--- config.mk ---
export PLATFORM = ihp-sg13g2
export DESIGN_NAME = div_share_sched
export DESIGN_NICKNAME = d
export VERILOG_FILES = /design/src/rtl/div_share_sched.sv
export SDC_FILE = /design/constraint.sdc
export NUM_CORES = 1
export LEC_CHECK = 0
export BUFFER_PORTS_ARGS = -buffer_cell sg13g2_buf_2
export CAP_MARGIN = 40
export CELL_PAD_IN_SITES_DETAIL_PLACEMENT = 0
export CELL_PAD_IN_SITES_GLOBAL_PLACEMENT = 1
export CORE_UTILIZATION = 40
export DETAILED_ROUTE_END_ITERATION = 10
export MAX_ROUTING_LAYER = Metal4
export PLACE_DENSITY_LB_ADDON = 0.1
export SYNTH_ARGS = -nofsm -noshare
export SYNTH_HDL_FRONTEND = slang
export SYNTH_SLANG_ARGS = --single-unit
--- constraint.sdc ---
create_clock -name clk -period 4.2 [get_ports clk]
set_clock_uncertainty 0.2 [all_clocks]
set_input_delay 1.05 -clock clk [delete_from_list [all_inputs] [get_ports clk]]
set_output_delay 1.05 -clock clk [all_outputs]
set_load 0.05 [all_outputs]
--- src/rtl/div_share_sched.sv ---
// Round-robin sequencer that shares one unsigned multi-cycle divider between two
// requesters, applying RISC-V DIV/DIVU/REM/REMU sign handling and special cases.
module div_share_sched #(
    parameter int unsigned DATA_WIDTH = 32,
    parameter int unsigned TIMEOUT    = 64
) (
    input  logic                  clk,
    input  logic                  reset_n,
    input  logic                  req_a,
    input  logic [1:0]            op_a,
    input  logic [DATA_WIDTH-1:0] dividend_a,
    input  logic [DATA_WIDTH-1:0] divisor_a,
    output logic                  ack_a,
    output logic                  done_a,
    output logic [DATA_WIDTH-1:0] result_a,
    input  logic                  req_b,
    input  logic [1:0]            op_b,
    input  logic [DATA_WIDTH-1:0] dividend_b,
    input  logic [DATA_WIDTH-1:0] divisor_b,
    output logic                  ack_b,
    output logic                  done_b,
    output logic [DATA_WIDTH-1:0] result_b,
    output logic                  busy,
    output logic                  timeout_err,
    output logic                  div_enable_out,
    output logic [DATA_WIDTH-1:0] div_numerator,
    output logic [DATA_WIDTH-1:0] div_denominator,
    input  logic                  div_done,
    input  logic [DATA_WIDTH-1:0] div_quotient,
    input  logic [DATA_WIDTH-1:0] div_remainder
);

    localparam int unsigned DW    = DATA_WIDTH;
    localparam int unsigned CNT_W = $clog2(TIMEOUT + 1);
    localparam logic [DW-1:0] MIN_NEG = {1'b1, {(DW-1){1'b0}}};

    typedef enum logic [4:0] {
        S_IDLE  = 5'b00001,
        S_ISSUE = 5'b00010,
        S_WAIT  = 5'b00100,
        S_FIXUP = 5'b01000,
        S_DONE  = 5'b10000
    } state_t;

    state_t             state_q, state_d;
    logic               prio_b_q, prio_b_d;
    logic               owner_q, owner_d;
    logic               rem_op_q, rem_op_d;
    logic               sgn_op_q, sgn_op_d;
    logic               neg_quo_q, neg_quo_d;
    logic               neg_rem_q, neg_rem_d;
    logic               special_q, special_d;
    logic [DW-1:0]      spec_q, spec_d;
    logic [DW-1:0]      num_q, num_d;
    logic [DW-1:0]      den_q, den_d;
    logic [DW-1:0]      quo_q, quo_d;
    logic [DW-1:0]      rem_q, rem_d;
    logic [CNT_W-1:0]   cnt_q, cnt_d;
    logic               ack_a_q, ack_a_d, ack_b_q, ack_b_d;
    logic               done_a_q, done_a_d, done_b_q, done_b_d;
    logic [DW-1:0]      res_a_q, res_a_d, res_b_q, res_b_d;
    logic               busy_q, busy_d;
    logic               tmo_q, tmo_d;
    logic               en_q, en_d;

    logic               gnt_a_c, gnt_b_c;
    logic [1:0]         cap_op_c;
    logic [DW-1:0]      cap_x_c, cap_y_c;
    logic               cap_sgn_c, sn_c, sd_c, div0_c, ovf_c;
    logic [DW-1:0]      sel_c, fix_c;
    logic               neg_c;

    // Round-robin winner and capture-side operand decode
    assign gnt_a_c   = req_a & (~req_b | ~prio_b_q);
    assign gnt_b_c   = req_b & (~req_a | prio_b_q);
    assign cap_op_c  = gnt_b_c ? op_b : op_a;
    assign cap_x_c   = gnt_b_c ? dividend_b : dividend_a;
    assign cap_y_c   = gnt_b_c ? divisor_b : divisor_a;
    assign cap_sgn_c = ~cap_op_c[0];
    assign sn_c      = cap_sgn_c & cap_x_c[DW-1];
    assign sd_c      = cap_sgn_c & cap_y_c[DW-1];
    assign div0_c    = (cap_y_c == '0);
    assign ovf_c     = cap_sgn_c & (cap_x_c == MIN_NEG) & (cap_y_c == '1);

    // Sign fix-up of the divider magnitude result
    assign sel_c = rem_op_q ? rem_q : quo_q;
    assign neg_c = sgn_op_q & (rem_op_q ? neg_rem_q : neg_quo_q);
    assign fix_c = special_q ? spec_q : (neg_c ? (~sel_c + DW'(1)) : sel_c);

    always_comb begin
        state_d   = state_q;
        prio_b_d  = prio_b_q;
        owner_d   = owner_q;
        rem_op_d  = rem_op_q;
        sgn_op_d  = sgn_op_q;
        neg_quo_d = neg_quo_q;
        neg_rem_d = neg_rem_q;
        special_d = special_q;
        spec_d    = spec_q;
        num_d     = num_q;
        den_d     = den_q;
        quo_d     = quo_q;
        rem_d     = rem_q;
        cnt_d     = cnt_q;
        res_a_d   = res_a_q;
        res_b_d   = res_b_q;
        tmo_d     = tmo_q;
        ack_a_d   = 1'b0;
        ack_b_d   = 1'b0;
        done_a_d  = 1'b0;
        done_b_d  = 1'b0;
        en_d      = 1'b0;
        case (state_q)
            S_IDLE: begin
                if (gnt_a_c || gnt_b_c) begin
                    owner_d   = gnt_b_c;
                    prio_b_d  = gnt_a_c;
                    ack_a_d   = gnt_a_c;
                    ack_b_d   = gnt_b_c;
                    rem_op_d  = cap_op_c[1];
                    sgn_op_d  = cap_sgn_c;
                    neg_quo_d = cap_x_c[DW-1] ^ cap_y_c[DW-1];
                    neg_rem_d = cap_x_c[DW-1];
                    num_d     = sn_c ? (~cap_x_c + DW'(1)) : cap_x_c;
                    den_d     = sd_c ? (~cap_y_c + DW'(1)) : cap_y_c;
                    special_d = div0_c | ovf_c;
                    spec_d    = div0_c ? (cap_op_c[1] ? cap_x_c : '1)
                                       : (cap_op_c[1] ? '0 : MIN_NEG);
                    en_d      = ~(div0_c | ovf_c);
                    tmo_d     = 1'b0;
                    cnt_d     = '0;
                    state_d   = S_ISSUE;
                end
            end
            S_ISSUE: state_d = special_q ? S_FIXUP : S_WAIT;
            S_WAIT: begin
                if (div_done) begin
                    quo_d   = div_quotient;
                    rem_d   = div_remainder;
                    state_d = S_FIXUP;
                end else if (cnt_q == CNT_W'(TIMEOUT - 1)) begin
                    quo_d   = '0;
                    rem_d   = '0;
                    tmo_d   = 1'b1;
                    state_d = S_FIXUP;
                end else begin
                    cnt_d = cnt_q + CNT_W'(1);
                end
            end
            S_FIXUP: begin
                if (owner_q) res_b_d = fix_c;
                else         res_a_d = fix_c;
                state_d = S_DONE;
            end
            S_DONE: begin
                done_a_d = ~owner_q;
                done_b_d = owner_q;
                state_d  = S_IDLE;
            end
            default: state_d = S_IDLE;
        endcase
        busy_d = (state_d != S_IDLE);
    end

    always_ff @(posedge clk or negedge reset_n) begin
        if (!reset_n) begin
            state_q   <= S_IDLE;
            prio_b_q  <= 1'b0;
            owner_q   <= 1'b0;
            rem_op_q  <= 1'b0;
            sgn_op_q  <= 1'b0;
            neg_quo_q <= 1'b0;
            neg_rem_q <= 1'b0;
            special_q <= 1'b0;
            spec_q    <= '0;
            num_q     <= '0;
            den_q     <= '0;
            quo_q     <= '0;
            rem_q     <= '0;
            cnt_q     <= '0;
            ack_a_q   <= 1'b0;
            ack_b_q   <= 1'b0;
            done_a_q  <= 1'b0;
            done_b_q  <= 1'b0;
            res_a_q   <= '0;
            res_b_q   <= '0;
            busy_q    <= 1'b0;
            tmo_q     <= 1'b0;
            en_q      <= 1'b0;
        end else begin
            state_q   <= state_d;
            prio_b_q  <= prio_b_d;
            owner_q   <= owner_d;
            rem_op_q  <= rem_op_d;
            sgn_op_q  <= sgn_op_d;
            neg_quo_q <= neg_quo_d;
            neg_rem_q <= neg_rem_d;
            special_q <= special_d;
            spec_q    <= spec_d;
            num_q     <= num_d;
            den_q     <= den_d;
            quo_q     <= quo_d;
            rem_q     <= rem_d;
            cnt_q     <= cnt_d;
            ack_a_q   <= ack_a_d;
            ack_b_q   <= ack_b_d;
            done_a_q  <= done_a_d;
            done_b_q  <= done_b_d;
            res_a_q   <= res_a_d;
            res_b_q   <= res_b_d;
            busy_q    <= busy_d;
            tmo_q     <= tmo_d;
            en_q      <= en_d;
        end
    end

    assign ack_a           = ack_a_q;
    assign ack_b           = ack_b_q;
    assign done_a          = done_a_q;
    assign done_b          = done_b_q;
    assign result_a        = res_a_q;
    assign result_b        = res_b_q;
    assign busy            = busy_q;
    assign timeout_err     = tmo_q;
    assign div_enable_out  = en_q;
    assign div_numerator   = num_q;
    assign div_denominator = den_q;

endmodule

--- ihp-sg13g2_excerpts/config.mk ---
# Some lines of ihp-sg13g2/config.mk
# A value set with ?= is a default, which the design's own settings replace.
export DONT_USE_CELLS += \
sg13g2_lgcp_1 \
sg13g2_sighold \
sg13g2_slgcp_1 \
sg13g2_dfrbp_2
export CORE_MARGIN ?= 17.5
export PLACE_DENSITY ?= 0.65
export MIN_ROUTING_LAYER    ?= Metal2
export MAX_ROUTING_LAYER    ?= Metal5
--- ihp-sg13g2_excerpts/tech.lef ---
# Some lines of ihp-sg13g2/lef/sg13g2_tech.lef
LAYER Metal2
  TYPE ROUTING ;
  DIRECTION VERTICAL ;
  PITCH 0.48 ;
  WIDTH 0.20 ;
END Metal2
LAYER Metal3
  TYPE ROUTING ;
  DIRECTION HORIZONTAL ;
  PITCH 0.42 ;
  WIDTH 0.20 ;
END Metal3
LAYER Metal4
  TYPE ROUTING ;
  DIRECTION VERTICAL ;
  PITCH 0.48 ;
  WIDTH 0.20 ;
END Metal4
LAYER Metal5
  TYPE ROUTING ;
  DIRECTION HORIZONTAL ;
  PITCH 0.42 ;
  WIDTH 0.20 ;
END Metal5
# Some lines of ihp-sg13g2/lef/sg13g2_stdcell.lef
SITE CoreSite
  CLASS CORE ;
  SIZE 0.48 BY 3.78 ;
END CoreSite
--- ihp-sg13g2_excerpts/setRC.tcl ---
# Some lines of ihp-sg13g2/setRC.tcl
# kohm/um and pF/um, for estimates until the routed wires are extracted.
set_layer_rc -layer Metal2 -resistance 2.53519E-03 -capacitance 1.69121E-04
set_layer_rc -layer Metal3 -resistance 1.54329E-03 -capacitance 1.82832E-04
set_layer_rc -layer Metal4 -resistance 6.31424E-04 -capacitance 1.66454E-04
set_layer_rc -layer Metal5 -resistance 6.84051E-04 -capacitance 8.57431E-05
set_wire_rc -signal -resistance 2.07259E-03 -capacitance 1.73072E-04
set_wire_rc -clock -resistance 2.48603E-03 -capacitance 1.44812E-04
--- ihp-sg13g2_excerpts/cells.lib ---
/* Excerpt of the cell library that the flow read, with its values unchanged. It holds, for a
   selection of cell families, the type with the most instances after synthesis of the first run.
   Some cells of the worst setup path after synthesis of the first run are included. Delay tables
   are given for some arcs of that path. Everything else is left out. */
/* ihp-sg13g2/lib/sg13g2_stdcell_typ_1p20V_25C.lib */
library (sg13g2_stdcell_typ_1p20V_25C) {
  delay_model : table_lookup;
  capacitive_load_unit (1,pf);
  leakage_power_unit : "1pW";
  time_unit : "1ns";
  voltage_unit : "1V";
  input_threshold_pct_fall : 50;
  input_threshold_pct_rise : 50;
  nom_temperature : 25;
  nom_voltage : 1.2;
  output_threshold_pct_fall : 50;
  output_threshold_pct_rise : 50;
  slew_lower_threshold_pct_fall : 20;
  slew_lower_threshold_pct_rise : 20;
  slew_upper_threshold_pct_fall : 80;
  slew_upper_threshold_pct_rise : 80;
  operating_conditions (sg13g2_stdcell_typ_1p20V_25C) {
    process : 1;
    temperature : 25;
    voltage : 1.2;
  }
  lu_table_template (TIMING_DELAY_7x7ds1) {
    variable_1 : input_net_transition;
    variable_2 : total_output_net_capacitance;
  }
  cell (sg13g2_dfrbpq_1) {
    area : 48.9888;
    cell_leakage_power : 510.516;
    pin (Q) {
      direction : "output";
      function : "IQ";
    }
    pin (CLK) {
      direction : "input";
      capacitance : 0.00276968;
    }
    pin (D) {
      direction : "input";
      capacitance : 0.00141962;
    }
    pin (RESET_B) {
      direction : "input";
      capacitance : 0.00508666;
    }
    ff (IQ,IQN) {
      clear : "RESET_B'";
      clocked_on : "CLK";
      next_state : "D";
    }
  }
  cell (sg13g2_mux2_1) {
    area : 18.144;
    cell_leakage_power : 246.339;
    pin (X) {
      direction : "output";
      function : "(!S*A0)+(S*A1)";
    }
    pin (A0) {
      direction : "input";
      capacitance : 0.00278055;
    }
    pin (A1) {
      direction : "input";
      capacitance : 0.00288461;
    }
    pin (S) {
      direction : "input";
      capacitance : 0.00505031;
    }
  }
  cell (sg13g2_nand2_1) {
    area : 7.2576;
    cell_leakage_power : 81.2456;
    pin (Y) {
      direction : "output";
      function : "!(A*B)";
    }
    pin (A) {
      direction : "input";
      capacitance : 0.00288593;
    }
    pin (B) {
      direction : "input";
      capacitance : 0.00297812;
    }
  }
  cell (sg13g2_nand3b_1) {
    area : 12.7008;
    pin (Y) {
      direction : "output";
      function : "!(!A_N*B*C)";
      timing () {
        related_pin : "A_N";
        timing_sense : positive_unate;
        timing_type : combinational;
        cell_fall (TIMING_DELAY_7x7ds1) {
          index_1 ("0.0186, 0.0966, 0.174, 0.3294, 0.6408, 1.263, 2.5074");
          index_2 ("0.001, 0.0234, 0.039, 0.0648, 0.108, 0.18, 0.3");
          values ( \
            "0.0761481, 0.214057, 0.307378, 0.461502, 0.71923, 1.14883, 1.86472", \
            "0.107709, 0.245637, 0.339225, 0.493611, 0.751407, 1.18122, 1.89755", \
            "0.127132, 0.265134, 0.35891, 0.513288, 0.772956, 1.2013, 1.91731", \
            "0.155041, 0.292877, 0.386609, 0.541097, 0.799201, 1.22905, 1.94541", \
            "0.192686, 0.330485, 0.424028, 0.578499, 0.836764, 1.26663, 1.98261", \
            "0.239366, 0.381156, 0.473999, 0.627672, 0.88559, 1.31557, 2.03175", \
            "0.293573, 0.447047, 0.540555, 0.693723, 0.950757, 1.38022, 2.09688" \
          );
        }
      }
    }
    pin (A_N) {
      direction : "input";
      capacitance : 0.00222256;
    }
    pin (B) {
      direction : "input";
      capacitance : 0.00297309;
    }
    pin (C) {
      direction : "input";
      capacitance : 0.00298984;
    }
  }
  cell (sg13g2_nor2_2) {
    area : 10.8864;
    pin (Y) {
      direction : "output";
      function : "!(A+B)";
      timing () {
        related_pin : "A";
        timing_sense : negative_unate;
        timing_type : combinational;
        cell_rise (TIMING_DELAY_7x7ds1) {
          index_1 ("0.0186, 0.0966, 0.174, 0.3294, 0.6408, 1.263, 2.5074");
          index_2 ("0.001, 0.0234, 0.039, 0.0648, 0.108, 0.18, 0.3");
          values ( \
            "0.0393946, 0.106203, 0.15156, 0.226241, 0.351065, 0.55913, 0.905332", \
            "0.0627281, 0.136898, 0.183051, 0.258155, 0.383367, 0.591488, 0.938075", \
            "0.0745904, 0.16073, 0.209575, 0.286174, 0.411712, 0.620061, 0.966714", \
            "0.0886413, 0.198483, 0.254663, 0.338018, 0.468399, 0.678387, 1.02547", \
            "0.103554, 0.253653, 0.325128, 0.424193, 0.570256, 0.792368, 1.14477", \
            "0.12346, 0.326083, 0.422011, 0.551189, 0.728166, 0.984079, 1.36435", \
            "0.151259, 0.4223, 0.551574, 0.725507, 0.961217, 1.27751, 1.72753" \
          );
        }
      }
    }
    pin (A) {
      direction : "input";
      capacitance : 0.00580332;
    }
    pin (B) {
      direction : "input";
      capacitance : 0.00560432;
    }
  }
  cell (sg13g2_o21ai_1) {
    area : 9.072;
    cell_leakage_power : 126.64;
    pin (Y) {
      direction : "output";
      function : "!((A1+A2)*B1)";
      timing () {
        related_pin : "A2";
        timing_sense : negative_unate;
        timing_type : combinational;
        cell_rise (TIMING_DELAY_7x7ds1) {
          index_1 ("0.0186, 0.0966, 0.174, 0.3294, 0.6408, 1.263, 2.5074");
          index_2 ("0.001, 0.0234, 0.039, 0.0648, 0.108, 0.18, 0.3");
          values ( \
            "0.0584838, 0.216364, 0.323736, 0.501108, 0.797254, 1.29094, 2.11355", \
            "0.0878974, 0.251992, 0.359716, 0.537206, 0.834034, 1.32767, 2.1505", \
            "0.108542, 0.286795, 0.394957, 0.572486, 0.869307, 1.3633, 2.186", \
            "0.138326, 0.351492, 0.466028, 0.646014, 0.942668, 1.43697, 2.25916", \
            "0.182284, 0.454787, 0.590403, 0.787454, 1.09313, 1.58775, 2.4096", \
            "0.246029, 0.602823, 0.773941, 1.01491, 1.36082, 1.8818, 2.7062", \
            "0.341258, 0.812032, 1.03885, 1.34698, 1.78162, 2.39048, 3.28783" \
          );
        }
      }
    }
    pin (A1) {
      direction : "input";
      capacitance : 0.00337155;
    }
    pin (A2) {
      direction : "input";
      capacitance : 0.0033406;
    }
    pin (B1) {
      direction : "input";
      capacitance : 0.00320963;
    }
  }
}
# Cells and area after synthesis of the first run, for the excerpt's cell types
# synth_cells_by_type
lib_cell	count	total_area_um2
dfrbpq_1	250	12247.2
o21ai_1	191	1732.8
nand2_1	173	1255.6
mux2_1	105	1905.1
nand3b_1	5	63.5
nor2_2	3	32.7
types not in the excerpt (30)	878	8631.3
total	1605	25868.1

# Worst setup path after synthesis of the first run, arc by arc
# Ideal clock, no wire load.
# synth_launch
path_type	input to register
input_arrival_ns	1.0500
# synth_arcs
lib_cell	pins	edge_in_out	input_transition_ns	fanout	output_load_pF	arc_delay_ns	t_out_ns
buf_4	A->X	rise->rise	0.0000	9	0.0267	0.0818	1.1318
inv_1	A->Y	rise->fall	0.0429	5	0.0190	0.0744	1.2063
nor2_2	A->Y	fall->rise	0.0666	4	0.0129	0.0916	1.2978
buf_4	A->X	rise->rise	0.0742	10	0.0385	0.1316	1.4294
buf_4	A->X	rise->rise	0.0563	10	0.0471	0.1290	1.5583
mux2_1	S->X	rise->fall	0.0638	3	0.0106	0.1864	1.7447
nand3b_1	A_N->Y	fall->fall	0.0563	1	0.0032	0.1046	1.8494
o21ai_1	A2->Y	fall->rise	0.0594	1	0.0058	0.1085	1.9579
xor2_1	A->X	rise->rise	0.0984	1	0.0035	0.1243	2.0822
o21ai_1	A2->Y	rise->fall	0.0627	1	0.0014	0.0544	2.1366
# synth_path_end
arrival_ns	2.1366
required_ns	3.8736
path_slack_ns	1.7370

==> results by group, run 1 <==
Worst setup path
  • Worst Setup SP: req_a
  • Reg2reg path depth: 11
  • Critical path depth: 12
  • CP startpoint kind: primary input
  • Reg2reg start: rem_op_q
  • Most common cell on crit path: buf_1
  • Max stage delay on crit path: 0.40 ns
  • Critical setup path kind: in -> reg
  • Critical Path Sink Type: flop
  • Slowest-stage cell, CP: nor3_1
  • CP bufs+invs: 5
  • Arrival @ worst endpoint: 3.07 ns
  • Family with the most delay on the worst path: simple AND/OR/NAND/NOR gates
  • Critical Path RT: 4.17 ns
  • Worst-path cell chain: buf_2 -> nand2b_1 -> buf_1 -> a21oi_1 -> a22oi_1 -> nor3_1 -> and3_1 -> buf_2 -> buf_1 -> buf_1 -> o21ai_1 -> o21ai_1
  • Crit-path max FO: 8

GRT
  • GRT Overall Usage: 15.0%
  • Initial antenna violation count: 0
  • Gr ovfl total: 0
  • First-pass GRT wire length: 104000 um
  • Largest net degree at the start of global routing: 9
  • Vias in the first global route: 14000

Synth
  • Yosys Warn Count: 1
  • Most frequent cells after synthesis: dfrbpq_1 (250), o21ai_1 (191), nand2_1 (173)
  • Mapped Cells: 1605
  • Distinct cells, synth: 36
  • Top-count cell post-synth: dfrbpq_1
  • Syn Area/Cell: 16.1 um^2
  • Synthesized area: 25900 um^2
  • Sequential fraction of the synthesis area: 47.3%
  • Syn Nets: 1806
  • Ranking of synthesized cells by area: dfrbpq_1 (47%), mux2_1 (7.4%), o21ai_1 (6.7%)
  • Yosys top cell by area: dfrbpq_1
  • Share of Yosys cell area claimed by the top area cell type: 47.3%
  • FF+latch count, synth: 250
  • Dominant synthesized flop cell: dfrbpq_1

Clock network
  • Clk buf depth: 3
  • CTS tree: done
  • CTS buffer count: 41
  • Root Driver: buf_8
  • Clock-pin slew on the worst setup and hold paths: 0.03 ns
  • Clock latency on the worst-skew pair: 0.30 ns
  • Clock sink count: 250
  • Cts hold-fix bufs: 0
  • Htree depth: 3
  • Cts repair resizes: 0
  • Post-CTS Setup Bufs: 0

Timing
  • RSZ-0062 raised after global routing: false
  • Fin. Hold Viols: 0
  • # setup viols final: 0
  • Final setup margin: 1.09 ns
  • Final Cycle Share: 73.9%
  • Fin Setup TNS: 0 ns
  • Worst rel slew slack: 80.3%
  • Fmax: 0.322 GHz
  • Pins over their fanout limit: 0
  • Min Clock Period, post-route: 3.11 ns
  • Actual slew at the worst max-slew pin: 0.494 ns
  • Slew Limit Fails: 0

Drt
  • DRT iter0 DRCs: 718
  • DRC viols: 0
  • Vias: 13000
  • DRT Pass-1 Iters: 6
  • Via density: 6.36
  • Metal2 Wirelength: 33800 um
  • ANT nets after route: 0
  • DR WL Metal4: 1410 um
  • Metal3 WL: 36200 um
  • Post-DR wirelength/cell: 34.8 um
  • WL final: 71400 um

Pwr
  • Leak: 2.18 uW
  • PD cells: 347 nW/um^2
  • Peak supply drop: 0.00457 V

Final layout
  • Post-route cell area: 30900 um^2
  • Ant. Diodes: 0
  • Filler cells: 3822
  • Layout Nets: 2253
  • Fin cells: 2051
  • Final core occ: 48.7%
  • Layout area overhead: 19.3%
  • Share of layout cells above drive strength 1: 19.2%

Job
  • Max cap viols: 0

Hold path
  • Hold Path Depth: 1
  • HP Start: cnt_q[6]
  • HP Class: reg -> reg

Place
  • Dpl cells: 2009
  • Dpl hpwl: 59200 um
  • Number of port buffers: 335
  • DP Area: 29100 um^2
  • Pre-CTS setup slack: 0.851 ns
  • GP Congestion: 0.759

Status
  • Outcome: finished, final reports clean

Floorplanning
  • Core area: 63300 um^2
  • Die area: 83700 um^2
  • Die X: 289 um
  • Starting Density: 40.8%
  • Site Rows: 66
  • I/O pin cnt: 336
  • Chip Height: 289 um
  • # Taps: 0
-- flip-flops by register name, summed over array words and instances, names as in the netlist, 5 cells and up --
| name | flops |
|---|---|
| div_denominator | 32 |
| div_numerator | 32 |
| quo_q | 32 |
| rem_q | 32 |
| result_a | 32 |
| result_b | 32 |
| spec_q | 32 |
| cnt_q | 7 |
| state_q | 5 |
-- final timing paths --
path,end,slack [ns]
max,spec_q[28],1.09
min,cnt_q[6],0.08
max reg2reg,result_b[21],1.62
min reg2reg,cnt_q[6],0.08
max in group asynchronous,done_b,1.92
min in group asynchronous,div_numerator[16],0.87
-- per-stage QoR --
stage               hold WS (ns)  total power [uW]
floorplan                 0.0597              7400
global placement          0.0709              8710
detailed placement        0.0720              8740
CTS                       0.0790             10800
global route              0.0902             11200
finish                    0.0792             10700
-- per-layer routing --
layer,global-route usage (%),share of wire (%),vias to the layer above
Metal1,-,-,6719
Metal3,19.8,51,222
Metal2,23.8,47,6103
Metal4,0.0971,2.0,0
Metal5,-,0,-
-- final cells by class --
class	count	area (um^2)	area share (%)
flip-flops and latches	250	12200	39.7
clock buffers	42	1710	5.54
inverters	95	517	1.68
repair buffers	524	4420	14.3
multi-input cells	1140	12000	38.8
-- cells in the final DEF (no fill, tap or decap), types with 67 or more instances in the layout --
cell type	Yosys	routed
buf_2	27	338
nor3_1	67	67
o21ai_1	191	191
a22oi_1	90	90
dfrbpq_1	250	250
a21oi_1	91	91
mux2_1	105	105
nor2_1	96	96
nand2_1	173	173
buf_1	71	186
inv_1	95	95
-- worst reg2reg max path, delay by kind of cell, from the launching register on --
family                 cells  stage delay, ns
buffers and inverters      5            0.91
AND/OR/NAND/NOR            4            0.70
AO/OA/AOI/OAI              2            0.35
flip-flops                 1            0.27
-- report_power, final --
part,internal (uW),total [uW],switching (uW)
registers,4450,4860,407
logic,1260,3830,2580
clock network,1300,2020,717
-- kinds of logic (layout without fill, tap and decap cells) --
| kind of cell | Yosys count | in the layout | share of synthesized area (%) |
|---|---|---|---|
| muxes | 106 | 106 | 7.44 |
| xor gates and xnor gates | 78 | 78 | 4.38 |
| AOI/OAI and AO/OA | 418 | 418 | 16.1 |
| and+or+nand+nor | 538 | 538 | 18.3 |
| DFF | 250 | 250 | 47.3 |
| buffers and inverters | 215 | 661 | 6.42 |
Note: power is estimated with default switching activity, not from simulation.
==> inputs of run 2 (changes only) <==
clock period = 3.1 ns   (was 4.2 ns; I/O delays follow)
==> results by group, run 2 (synthesis results as in run 1) <==
Timing
  • RSZ-0062 raised after global routing: false
  • Worst rel slew slack: 80.5%
  • # setup viols final: 0
  • Fin Setup TNS: 0 ns
  • Final Cycle Share: 80.4%
  • Fin. Hold Viols: 0
  • Pins over their fanout limit: 0
  • Min Clock Period, post-route: 2.49 ns
  • Slew Limit Fails: 0
  • Actual slew at the worst max-slew pin: 0.489 ns
  • Fmax: 0.401 GHz

GRT
  • Vias in the first global route: 14000
  • First-pass GRT wire length: 105000 um
  • GRT Overall Usage: 15.1%
  • Largest net degree at the start of global routing: 9
  • Gr ovfl total: 0
  • Initial antenna violation count: 0

Floorplanning
  • I/O pin cnt: 336
  • Die area: 83700 um^2
  • Die X: 289 um
  • Core area: 63300 um^2
  • # Taps: 0
  • Chip Height: 289 um
  • Starting Density: 40.8%
  • Site Rows: 66

Hold path
  • HP Class: reg -> reg

Pwr
  • Leak: 2.18 uW
  • PD cells: 469 nW/um^2
  • Pwr Total: 14500 uW
  • Peak supply drop: 0.00980 V

Clock network
  • Htree depth: 3
  • Clk buf depth: 3
  • Cts hold-fix bufs: 0
  • CTS tree: done
  • Clock-pin slew on the worst setup and hold paths: 0.02 ns
  • Cts repair resizes: 0
  • Clock latency on the worst-skew pair: 0.29 ns
  • Post-CTS Setup Bufs: 0
  • CTS buffer count: 41
  • Clock sink count: 250
  • Root Driver: buf_8

Drt
  • Metal2 Wirelength: 34400 um
  • Vias: 13000
  • Post-DR wirelength/cell: 34.6 um
  • WL final: 71400 um
  • DRT Pass-1 Iters: 5
  • DR WL Metal4: 956 um
  • DRT iter0 DRCs: 725
  • ANT nets after route: 0
  • Via density: 6.31
  • DRC viols: 0
  • Metal3 WL: 36000 um

Worst setup path
  • Critical setup path kind: in -> reg
  • Crit-path max FO: 8
  • Worst-path cell chain: buf_2 -> buf_2 -> buf_1 -> buf_1 -> nand3_1 -> a221oi_1 -> nand4_1 -> buf_1 -> o21ai_1 -> xor2_1 -> o21ai_1
  • Most common cell on crit path: buf_1
  • Family with the most delay on the worst path: buffers and inverters
  • Critical Path Sink Type: flop
  • CP bufs+invs: 5
  • Critical Path RT: 3.07 ns
  • CP startpoint kind: primary input
  • Slowest-stage cell, CP: nand4_1
  • Max stage delay on crit path: 0.25 ns
  • Arrival @ worst endpoint: 2.46 ns

Final layout
  • Ant. Diodes: 0
  • Fin cells: 2061
  • Share of layout cells above drive strength 1: 19.9%
  • Final core occ: 48.9%
  • Post-route cell area: 31000 um^2
  • Most common cell after layout, fill and taps aside: buf_2
  • Layout Nets: 2263
  • Filler cells: 3792
  • Most frequent cells in the layout: buf_2 (354), dfrbpq_1 (250), o21ai_1 (191), buf_1 (180), nand2_1 (173)
  • Layout area overhead: 19.7%

Place
  • GP Congestion: 0.767
  • Number of port buffers: 335
  • Dpl cells: 2019
  • Dpl hpwl: 59900 um
  • DP Area: 29200 um^2

Status
  • Outcome: finished, final reports clean

Job
  • Max cap viols: 0
run 2: cell type report:
| cell class | count | area (um^2) | area share, % |
|---|---|---|---|
| Multi-Input combinational cell | 1140 | 12000 | 38.6 |
| Clock buffer | 42 | 1710 | 5.52 |
| Inverter | 95 | 517 | 1.67 |
| Timing Repair Buffer | 534 | 4520 | 14.6 |
| Sequential cell | 250 | 12200 | 39.6 |
run 2: where the power goes:
group,internal (uW),total [uW],switching (uW)
combinational,1710,5210,3500
sequential,6030,6600,566
clock,1760,2710,955
run 2: final timing paths:
path	from	end	slack, ns	cells past startpoint
max	req_b	div_numerator[27]	0.61	11
min	result_a[9]	result_a[9]	0.08	2
max reg2reg	rem_op_q	result_a[29]	0.68	10
min reg2reg	result_a[9]	result_a[9]	0.08	2
max in group asynchronous	reset_n	cnt_q[6]	1.40	4
min in group asynchronous	reset_n	div_enable_out	0.74	2
run 2: tightest hold or removal path, stage by stage (launching register included):
cell and delay (ns):
dfrbpq_1 0.17, nand2_1 0.03, o21ai_1 0.04
run 2: metal layers:
| metal | track usage, % | vias to the layer above | share of wire [%] |
|---|---|---|---|
| Metal1 | - | 6746 | - |
| Metal2 | 24.1 | 6082 | 48 |
| Metal3 | 19.8 | 173 | 50 |
| Metal4 | 0.0562 | 0 | 1.3 |
| Metal5 | - | - | 0 |
run 2: stage by stage:
stage	setup WS (ns)	hold slack, ns
after floorplan	0.912	0.0597
after global placement	0.351	0.0696
after detailed placement	0.336	0.0716
after CTS	0.673	0.0804
after global routing	0.487	0.0910
final	0.608	0.0779
==> inputs of run 3 (changes only) <==
clock period = 2.4 ns   (was 3.1 ns; I/O delays follow)
==> results by group, run 3 (synthesis results as in run 1) <==
Clock network
  • Htree depth: 3
  • Clock-pin slew on the worst setup and hold paths: 0.02 ns
  • CTS buffer count: 41
  • CTS tree: done
  • Clock latency on the worst-skew pair: 0.30 ns
  • Cts repair resizes: 0
  • Clk buf depth: 3
  • Post-CTS Setup Bufs: 0
  • Clock sink count: 250
  • Root Driver: buf_8
  • Cts hold-fix bufs: 0

Final layout
  • Ant. Diodes: 0
  • Most common cell after layout, fill and taps aside: buf_2
  • Final core occ: 49.6%
  • Layout area overhead: 21.3%
  • Most frequent cells in the layout: buf_2 (363), dfrbpq_1 (250), buf_1 (200), o21ai_1 (191), nand2_1 (173)
  • Layout Nets: 2302
  • Post-route cell area: 31400 um^2
  • Filler cells: 3762
  • Share of layout cells above drive strength 1: 20.4%

Timing
  • Fin. Hold Viols: 0
  • Final setup margin: 0.232 ns
  • Slew Limit Fails: 0
  • Worst rel slew slack: 82.8%
  • Min Clock Period, post-route: 2.17 ns
  • Fmax: 0.461 GHz
  • # setup viols final: 0
  • Pins over their fanout limit: 0
  • Final Cycle Share: 90.3%
  • Actual slew at the worst max-slew pin: 0.430 ns
  • Fin Setup TNS: 0 ns
  • RSZ-0062 raised after global routing: false

Floorplanning
  • # Taps: 0
  • Starting Density: 40.8%
  • Chip Height: 289 um
  • Die X: 289 um
  • Site Rows: 66
  • Core area: 63300 um^2
  • I/O pin cnt: 336
  • Die area: 83700 um^2

Place
  • Dpl hpwl: 59800 um
  • GP Congestion: 0.762
  • DP Area: 29700 um^2
  • Pre-CTS setup slack: 0.0112 ns
  • Number of port buffers: 335

Worst setup path
  • CP startpoint kind: flop
  • Critical Path Sink Type: flop
  • Critical setup path kind: reg -> reg
  • Critical Path RT: 2.38 ns
  • Crit-path max FO: 8
  • Reg-to-reg endpoint: result_b[14]
  • Arrival @ worst endpoint: 2.14 ns
  • Reg2reg start: rem_op_q
  • Reg2reg path depth: 10
  • Worst R2R Setup Slack: 0.23 ns

GRT
  • Gr ovfl total: 0
  • GRT Overall Usage: 15.1%
  • Initial antenna violation count: 0
  • Largest net degree at the start of global routing: 9
  • First-pass GRT wire length: 105000 um
  • Vias in the first global route: 14200

Drt
  • Via density: 6.35
  • Vias: 13300
  • DRT iter0 DRCs: 627
  • Post-DR wirelength/cell: 34.3 um
  • DRT Pass-1 Iters: 5
  • WL final: 72000 um
  • DRC viols: 0
  • ANT nets after route: 0

Pwr
  • Pwr Total: 18900 uW
  • Leak: 2.17 uW
  • Peak supply drop: 0.00805 V
  • PD cells: 602 nW/um^2

Hold path
  • Worst min-delay path endpoint: cnt_q[6]
  • HP Class: reg -> reg
  • HP Start: cnt_q[6]
  • Hold Path Depth: 1

Status
  • Outcome: finished, final reports clean

Job
  • Max cap viols: 0
[run 3: changes by cell type in the layout (fill, tap and decap cells not counted), sizes merged]
| cell | before | now |
|---|---|---|
| buf | 576 | 615 |
[run 3: final cells by class]
type,count,area (um^2),area share [%]
timing repair buffer,573,4950,15.8
inverter,95,517,1.65
multi-input combinational,1140,12000,38.1
clock buffer,42,1710,5.44
sequential,250,12200,39.0
[run 3: through the flow]
step / cells / hold slack [ns]
detailed placement: 2058 / 0.0745
floorplan: 1605 / 0.0597
global placement: 2058 / 0.0698
CTS: 2100 / 0.0819
global route: 2100 / 0.0930
finish: 2100 / 0.0783
[run 3: how the worst max path moves through the flow]
| stage | from | end |
|---|---|---|
| 6_report | rem_op_q | result_b[14] |
| 5_1_grt | rem_op_q | result_b[14] |
| 4_1_cts | rem_op_q | result_b[14] |
| 3_5_place_dp | req_b | div_denominator[23] |
| 3_3_place_gp | req_b | div_denominator[27] |
| 2_1_floorplan | req_b | div_denominator[20] |
[run 3: report_power, final]
| part | internal [uW] | switching (uW) |
|---|---|---|
| Combinational | 2290 | 4550 |
| Clock | 2270 | 1250 |
| Sequential | 7790 | 739 |
[run 3: routing by layer]
layer | share of wire [%] | vias to the layer above | track usage [%] | routed length (um)
Metal3 | 50 | 213 | 19.8 | 36200
Metal1 | - | 6845 | - | -
Metal4 | 2.0 | 0 | 0 | 1470
Metal5 | 0 | - | - | 0
Metal2 | 48 | 6279 | 24.2 | 34300
[run 3: critical path, stage by stage, from the launching register on]
cell	delay, ns
dfrbpq_1	0.26
buf_1	0.18
nor3_1	0.13
nand2_1	0.10
a221oi_1	0.20
buf_1	0.20
buf_1	0.19
a21oi_1	0.11
xnor2_1	0.11
o21ai_1	0.20
mux2_1	0.15
